$ cat src/rtl/mem_access_master.sv
// mem_access_master
//   Initiator side of the unified single-port instruction/data memory of the multicycle core.
//   Arbitrates fetch vs. load/store requests (load/store wins), rejects misaligned or
//   out-of-range addresses, maps byte addresses to the memory's 9-bit word address
//   (bit 8 = data region, bits 7:0 = word index) and runs one 1-cycle access at a time.
// Ports
//   i_clk, i_rst                 clock (rising edge), asynchronous active-high reset
//   i_if_req, i_pc               fetch request and byte address
//   i_ls_req, i_ls_we,
//   i_ls_addr, i_ls_wdata        load/store request, 1=store, byte address, store data
//   o_ready                      high in idle; requests are sampled only then
//   o_instr, o_instr_valid       last fetched instruction and its update pulse
//   o_ldata, o_ld_valid          last load data and its update pulse
//   o_st_done                    pulse after a store has been written
//   o_err                        pulse after a request was rejected
//   o_fetch_cnt, o_data_cnt      completed fetches / loads+stores, wrapping
//   o_mem_addr, o_mem_we,
//   o_mem_wdata, i_mem_rdata     memory side (combinational read)
module mem_access_master #(
    parameter int unsigned DEPTH_INST = 256,
    parameter int unsigned DEPTH_DATA = 256,
    parameter int unsigned CNT_W      = 16
) (
    input  logic             i_clk,
    input  logic             i_rst,
    input  logic             i_if_req,
    input  logic [31:0]      i_pc,
    input  logic             i_ls_req,
    input  logic             i_ls_we,
    input  logic [31:0]      i_ls_addr,
    input  logic [31:0]      i_ls_wdata,
    output logic             o_ready,
    output logic [31:0]      o_instr,
    output logic             o_instr_valid,
    output logic [31:0]      o_ldata,
    output logic             o_ld_valid,
    output logic             o_st_done,
    output logic             o_err,
    output logic [CNT_W-1:0] o_fetch_cnt,
    output logic [CNT_W-1:0] o_data_cnt,
    output logic [31:0]      o_mem_addr,
    output logic             o_mem_we,
    output logic [31:0]      o_mem_wdata,
    input  logic [31:0]      i_mem_rdata
);

    localparam logic [31:0] InstLimit = 32'(DEPTH_INST * 4);
    localparam logic [31:0] DataLimit = 32'(DEPTH_DATA * 4);

    typedef enum logic [1:0] {StIdle, StFetch, StLoad, StStore} state_e;

    state_e           state_q, state_d;
    logic [8:0]       mem_addr_q, mem_addr_d;
    logic [31:0]      wdata_q, wdata_d;
    logic             err_d;
    logic             err_q;
    logic [31:0]      instr_q, ldata_q;
    logic             instr_valid_q, ld_valid_q, st_done_q;
    logic [CNT_W-1:0] fetch_cnt_q, data_cnt_q;
    logic             ls_bad, if_bad;

    assign ls_bad = (i_ls_addr[1:0] != 2'b00) || (i_ls_addr >= DataLimit);
    assign if_bad = (i_pc[1:0] != 2'b00) || (i_pc >= InstLimit);

    always_comb begin
        state_d    = state_q;
        mem_addr_d = mem_addr_q;
        wdata_d    = wdata_q;
        err_d      = 1'b0;
        unique case (state_q)
            StIdle: begin
                // Load/store wins; a losing fetch is simply not sampled this edge.
                if (i_ls_req) begin
                    if (ls_bad) begin
                        err_d = 1'b1;
                    end else begin
                        mem_addr_d = {1'b1, i_ls_addr[9:2]};
                        wdata_d    = i_ls_wdata;
                        state_d    = i_ls_we ? StStore : StLoad;
                    end
                end else if (i_if_req) begin
                    if (if_bad) begin
                        err_d = 1'b1;
                    end else begin
                        mem_addr_d = {1'b0, i_pc[9:2]};
                        state_d    = StFetch;
                    end
                end
            end
            default: state_d = StIdle;
        endcase
    end

    always_ff @(posedge i_clk or posedge i_rst) begin
        if (i_rst) begin
            state_q       <= StIdle;
            mem_addr_q    <= '0;
            wdata_q       <= '0;
            err_q         <= 1'b0;
            instr_q       <= '0;
            ldata_q       <= '0;
            instr_valid_q <= 1'b0;
            ld_valid_q    <= 1'b0;
            st_done_q     <= 1'b0;
            fetch_cnt_q   <= '0;
            data_cnt_q    <= '0;
        end else begin
            state_q       <= state_d;
            mem_addr_q    <= mem_addr_d;
            wdata_q       <= wdata_d;
            err_q         <= err_d;
            instr_valid_q <= (state_q == StFetch);
            ld_valid_q    <= (state_q == StLoad);
            st_done_q     <= (state_q == StStore);
            if (state_q == StFetch) begin
                instr_q     <= i_mem_rdata;
                fetch_cnt_q <= fetch_cnt_q + CNT_W'(1);
            end
            if (state_q == StLoad) begin
                ldata_q <= i_mem_rdata;
            end
            if (state_q == StLoad || state_q == StStore) begin
                data_cnt_q <= data_cnt_q + CNT_W'(1);
            end
        end
    end

    // Write enable is decoded from state so it drops as soon as reset asserts.
    assign o_mem_we      = (state_q == StStore);
    assign o_mem_wdata   = o_mem_we ? wdata_q : 32'h0;
    assign o_mem_addr    = {23'b0, mem_addr_q};
    assign o_ready       = (state_q == StIdle);
    assign o_instr       = instr_q;
    assign o_instr_valid = instr_valid_q;
    assign o_ldata       = ldata_q;
    assign o_ld_valid    = ld_valid_q;
    assign o_st_done     = st_done_q;
    assign o_err         = err_q;
    assign o_fetch_cnt   = fetch_cnt_q;
    assign o_data_cnt    = data_cnt_q;

endmodule

$ cat config.mk
export PLATFORM = ihp-sg13g2
export DESIGN_NAME = mem_access_master
export DESIGN_NICKNAME = d
export VERILOG_FILES = /design/src/rtl/mem_access_master.sv
export SDC_FILE = /design/constraint.sdc
export NUM_CORES = 1
export LEC_CHECK = 0
export BUFFER_PORTS_ARGS = -buffer_cell sg13g2_buf_2
export CORE_MARGIN = 17
export CORE_UTILIZATION = 30
export CTS_BUF_LIST = sg13g2_buf_16
export DETAILED_ROUTE_END_ITERATION = 10
export PLACE_DENSITY = 0.67
export SETUP_SLACK_MARGIN = 0.2
export SLEW_MARGIN = 30
export SYNTH_ARGS = -nofsm -noshare
export SYNTH_HDL_FRONTEND = slang
export SYNTH_SLANG_ARGS = --single-unit
$ cat constraint.sdc
create_clock -name i_clk -period 9.2 [get_ports i_clk]
set_input_delay 1.84 -clock i_clk [delete_from_list [all_inputs] [get_ports i_clk]]
set_output_delay 1.84 -clock i_clk [all_outputs]
set_load 0.02 [all_outputs]
# Yosys cells after proc, flatten, opt, wreduce, memory -nomap -nowiden
# Index checks and enable logic that the tools add are counted.
[word_totals]
regBits = 143
input_bits = 133
out_inout_bits = 166
elab_cells = 50
[op_classes]
n_addsub = 2
n_lt_le_gt_ge = 2
eq_ne = 8
muxes = 16
bitwise_logic = 1
reduce_logical = 10
[ops]
columns = ["cell", "n"]
rows = [
  ["32-bit by 11-bit greater-or-equal comparator with 1-bit output (second input constant)", 2],
  ["9-bit 2-to-1 mux", 4],
  ["16-bit by 1-bit adder with 16-bit output (second input constant)", 2],
  ["32-bit 2-to-1 mux", 1],
  ["2-bit 2-to-1 mux", 5],
  ["3-bit != test (second input constant)", 3],
  ["1-bit 2-to-1 mux", 6],
  ["3-bit AND reduction", 2],
  ["2-bit nonzero test", 3],
  ["2-bit equality test (second input constant)", 2],
  ["2-bit != test (second input constant)", 2],
  ["4-bit AND reduction", 1],
  ["1-bit logical OR", 3],
  ["2-bit by 1-bit equality test with 1-bit output (second input constant)", 1],
  ["2-bit logical NOT", 1],
  ["1-bit inverter", 1],
]

# Longest topological paths before layout
[logic_depth]
ltp_word = 6
ltp_mapped = 8
mapped_depth_nobuf = 5

# Worst setup path before layout
# Ideal clock, no wire load.
[synth_path]
kind = "input-to-reg"
start = "input i_ls_addr[14]"
end = "register wdata_q[10]"
t_arrival_ps = 2844
required_time_ps = 9078
path_slack_ps = 6235
stages = 7
path_buffers = 2
path_cell_list = "nor4_1 and3_1 and4_1 and2_1 buf_1 buf_2 mux2_1"
[synth_via]
elab_chain_cells = 4
[synth_lines]
columns = ["item", "line", "source"]
rows = [
  ["from (decl)", "30", "input logic [31:0] i_ls_addr,"],
  ["32-bit by 11-bit greater-or-equal comparator with 1-bit output", "62", "assign ls_bad = (i_ls_addr[1:0] != 2'b00) || (i_ls_addr >= DataLimit);"],
  ["1-bit logical OR", "62", ""],
  ["1-bit inverter (no line)", "n/a", ""],
  ["3-bit AND reduction (no line)", "n/a", ""],
  ["to (signal assigned)", "110", "wdata_q <= wdata_d;"],
  ["to (decl)", "54", "logic [31:0] wdata_q, wdata_d;"],
]
# Every way passes these cells.
# A chain may end at the register's enable or synchronous reset.

# Final worst setup path
[layout_path]
start = "register state_q[1]"
end = "output o_mem_wdata[20]"
[layout_via]
elab_chain_cells = 2
[layout_lines]
columns = ["item", "line", "source"]
rows = [
  ["from (decl)", "52", "state_e state_q, state_d;"],
  ["from (signal assigned)", "96", "state_q <= StIdle;"],
  ["from (signal assigned)", "108", "state_q <= state_d;"],
  ["2-bit equality test", "129", "assign o_mem_we = (state_q == StStore);"],
  ["32-bit 2-to-1 mux", "130", "assign o_mem_wdata = o_mem_we ? wdata_q : 32'h0;"],
  ["to (decl)", "43", "output logic [31:0] o_mem_wdata,"],
]
# Every way passes these cells.

==> metrics.txt <==
outcome complete, but fails checks; violated checks fanout limit; first-pass GRT wire length ~38,000 um; post-synthesis cell count about 440; DR DRC count 0; synth top area cells dfrbpq_1, mux2_1, and2_1; pre-CTS WS just under 6 ns; Setup Buffers After CTS 0; sequential fraction of the synthesis area 64.4%; synthesized area 10,900 um2; Crit path arrival time ~1.4 ns; remaining global-route overflow 0; Metal2 wire length around 12,000 um; max-fanout violation count 1; Clock Path Buffers 3; crit path launch type flip-flop; drt pass-1 iters 4; total number of vias about 4,200; fin. max-slew vios 0; cell mode on critical path buf_1; final worst slack 5.94 ns; wire length on Metal3 roughly 13,000 um; area leader, netlist dfrbpq_1; Avg Vias per Cell about 5.3; clock transition at the registers of the reported paths 0.02 ns; die width approximately 220 um; cell area power density 123 nW/um2; H-tree depth 5; Worst R2R Path Depth 5; Syn Area/Cell 24.7 um2; flip-flop and latch count after synthesis between 100 and 150; antenna violations before repair 0; Core Region 35,200 um2; Final Cycle Share a little over a third; post-route ant nets 0; final hold vios 0; WP data required approximately 7.4 ns; slew of the pin with the lowest slew margin roughly 0.45 ns; clk_skew 0.00699 ns; slowest stage delay, CP 0.25 ns; Die Area just over 50,000 um2; RR Startpoint state_q[1]$_DFFE_PP0P_; Synth-to-Final Area Change 45.1%; Hold Path Class flip-flop to flip-flop; Lkg Pwr about 1.4 uW; Worst setup startpoint state_q[1]$_DFFE_PP0P_; max-cap violation count 0; post-synth top area share 64.4%; clock latency on the worst-skew pair roughly 0.28 ns; routed length on Metal4 61 um; peak supply drop ~1.8 mV; Total GRT Usage between 6 and 7%; r2r endpoint o_instr[3]$_DFFE_PP0P_; n_taps 0; CTS tree done; Num CTS Buffers 49; port bufs between 200 and 300; CP Capture Type output pin; clock sinks 143; # nets final between 900 and 1,000; vias in the first global route between 4,000 and 5,000; CTS root buffer buf_16; dpl hpwl around 20,000 um; post-synth cell types 25; gpl congestion 0.596; share of cells above drive strength 1 just over 40%; Hold Buf Count CTS 0; worst reg-to-reg setup slack roughly 7.4 ns; kind of critical path flip-flop to output pin; synth warn 1; row count 49; Ports 299; RSZ-0062 raised after global routing no; DRT iter0 DRCs around 160; relative slew slack roughly 82%; largest net degree at the start of global routing 17; CP max stage cell dfrbpq_1; Avg WL per Cell about 31 um; Die Height between 200 and 250 um; Initial Util between 30% and 40%; routed wire length roughly 25,000 um; min cycle time layout between 3 and 4 ns; Setup crit end o_mem_wdata[20]; Final Setup Violations 0; crit-path cells and2_1, buf_1, buf_1, buf_1, and2_1, buf_2; # diodes 0; crit path max fanout 8; post-cts resize count 0; setup_tns 0 ns; Peak Freq between 300 and 400 MHz
[layer usage]
| metal | up-vias | share of wire, % | GRT usage [%] |
|---|---|---|---|
| Metal1 | 2289 | - | - |
| Metal2 | 1916 | 49 | 14.7 |
| Metal3 | 15 | 51 | 12.0 |
| Metal4 | 0 | 0.24 | 0 |
| Metal5 | - | 0 | 0 |
[stage by stage]
step	cells	utilization [%]	hold slack [ns]	area, um2	total power, uW
2_1_floorplan	463	-	0.298	11000	879
3_3_place_gp	736	38.3	0.273	13500	903
3_5_place_dp	736	38.3	0.272	13500	903
4_1_cts	800	44.8	0.278	15800	1950
5_1_grt	800	44.8	0.288	15800	1990
6_report	800	44.8	0.274	15800	1940
[worst max-delay path: cells and delay by family (launching register included)]
kind          cells  cell delay [ns]
buf+inv           4             0.56
simple gates      2             0.33
flops             1             0.25
[cell type report]
class                      count  area [um2]
multi-input combinational    246        3460
inverter                       7        38.1
fill                        1997       19400
timing repair buffer         317        2800
clock inverter                15        81.6
tie                           23         167
clock buffer                  49        2220
sequential                   143        7010
[cells in the final DEF (no fill, tap or decap), drive strengths merged]
master | synthesis | routed
a21oi | 1 | 1
and2 | 37 | 37
and3 | 1 | 1
and4 | 4 | 4
buf | 44 | 366
dfrbpq | 143 | 143
inv | 7 | 22
mux2 | 113 | 113
nand2 | 12 | 12
nand2b | 1 | 1
nand3 | 10 | 10
nand4 | 7 | 7
nor2 | 10 | 10
nor2b | 2 | 2
nor3 | 3 | 3
nor4 | 10 | 10
o21ai | 1 | 1
or2 | 1 | 1
or4 | 1 | 1
tielo | 1 | 23
xnor2 | 23 | 23
xor2 | 9 | 9
[state kept, by name (all words and copies together) (netlist names), 2 cells and up]
signal,count
o_data_cnt,16
o_fetch_cnt,16
wdata_q,32
state_q,2
mem_addr_q,9
o_instr,32
o_ldata,32
[cell usage after synthesis (all sizes together)]
| library cell | number |
|---|---|
| a21oi | 1 |
| and2 | 37 |
| and3 | 1 |
| and4 | 4 |
| buf | 44 |
| dfrbpq | 143 |
| inv | 7 |
| mux2 | 113 |
| nand2 | 12 |
| nand2b | 1 |
| nand3 | 10 |
| nand4 | 7 |
| nor2 | 10 |
| nor2b | 2 |
| nor3 | 3 |
| nor4 | 10 |
| o21ai | 1 |
| or2 | 1 |
| or4 | 1 |
| tielo | 1 |
| xnor2 | 23 |
| xor2 | 9 |
[logic make-up (layout without fill, tap and decap cells)]
family	count (synthesis)	count (layout)	synth area share, %
compound gates	2	2	0.167
xor+xnor	32	32	4.27
buf+inv	51	388	3.69
flops	143	143	64.4
mux	113	113	18.8
other cells	1	23	0.0667
simple gates	99	99	8.56
[worst min-delay path by stage]
stage	start	depth (start not counted)	end	slack, ns
2_1_floorplan	wdata_q[0]$_DFFE_PP0P_	1	wdata_q[0]$_DFFE_PP0P_	0.30
3_3_place_gp	o_data_cnt[15]$_DFFE_PP0P_	1	o_data_cnt[15]$_DFFE_PP0P_	0.27
3_5_place_dp	o_data_cnt[15]$_DFFE_PP0P_	1	o_data_cnt[15]$_DFFE_PP0P_	0.27
4_1_cts	o_data_cnt[15]$_DFFE_PP0P_	1	o_data_cnt[15]$_DFFE_PP0P_	0.28
5_1_grt	o_fetch_cnt[15]$_DFFE_PP0P_	1	o_fetch_cnt[15]$_DFFE_PP0P_	0.29
6_report	o_data_cnt[15]$_DFFE_PP0P_	1	o_data_cnt[15]$_DFFE_PP0P_	0.27
[report_power, final]
group	switching [uW]	internal, uW	total [uW]
sequential	2.43	845	847
clock	265	775	1040
combinational	27.0	24.3	51.3
Note: power is estimated with default switching activity, not from simulation.
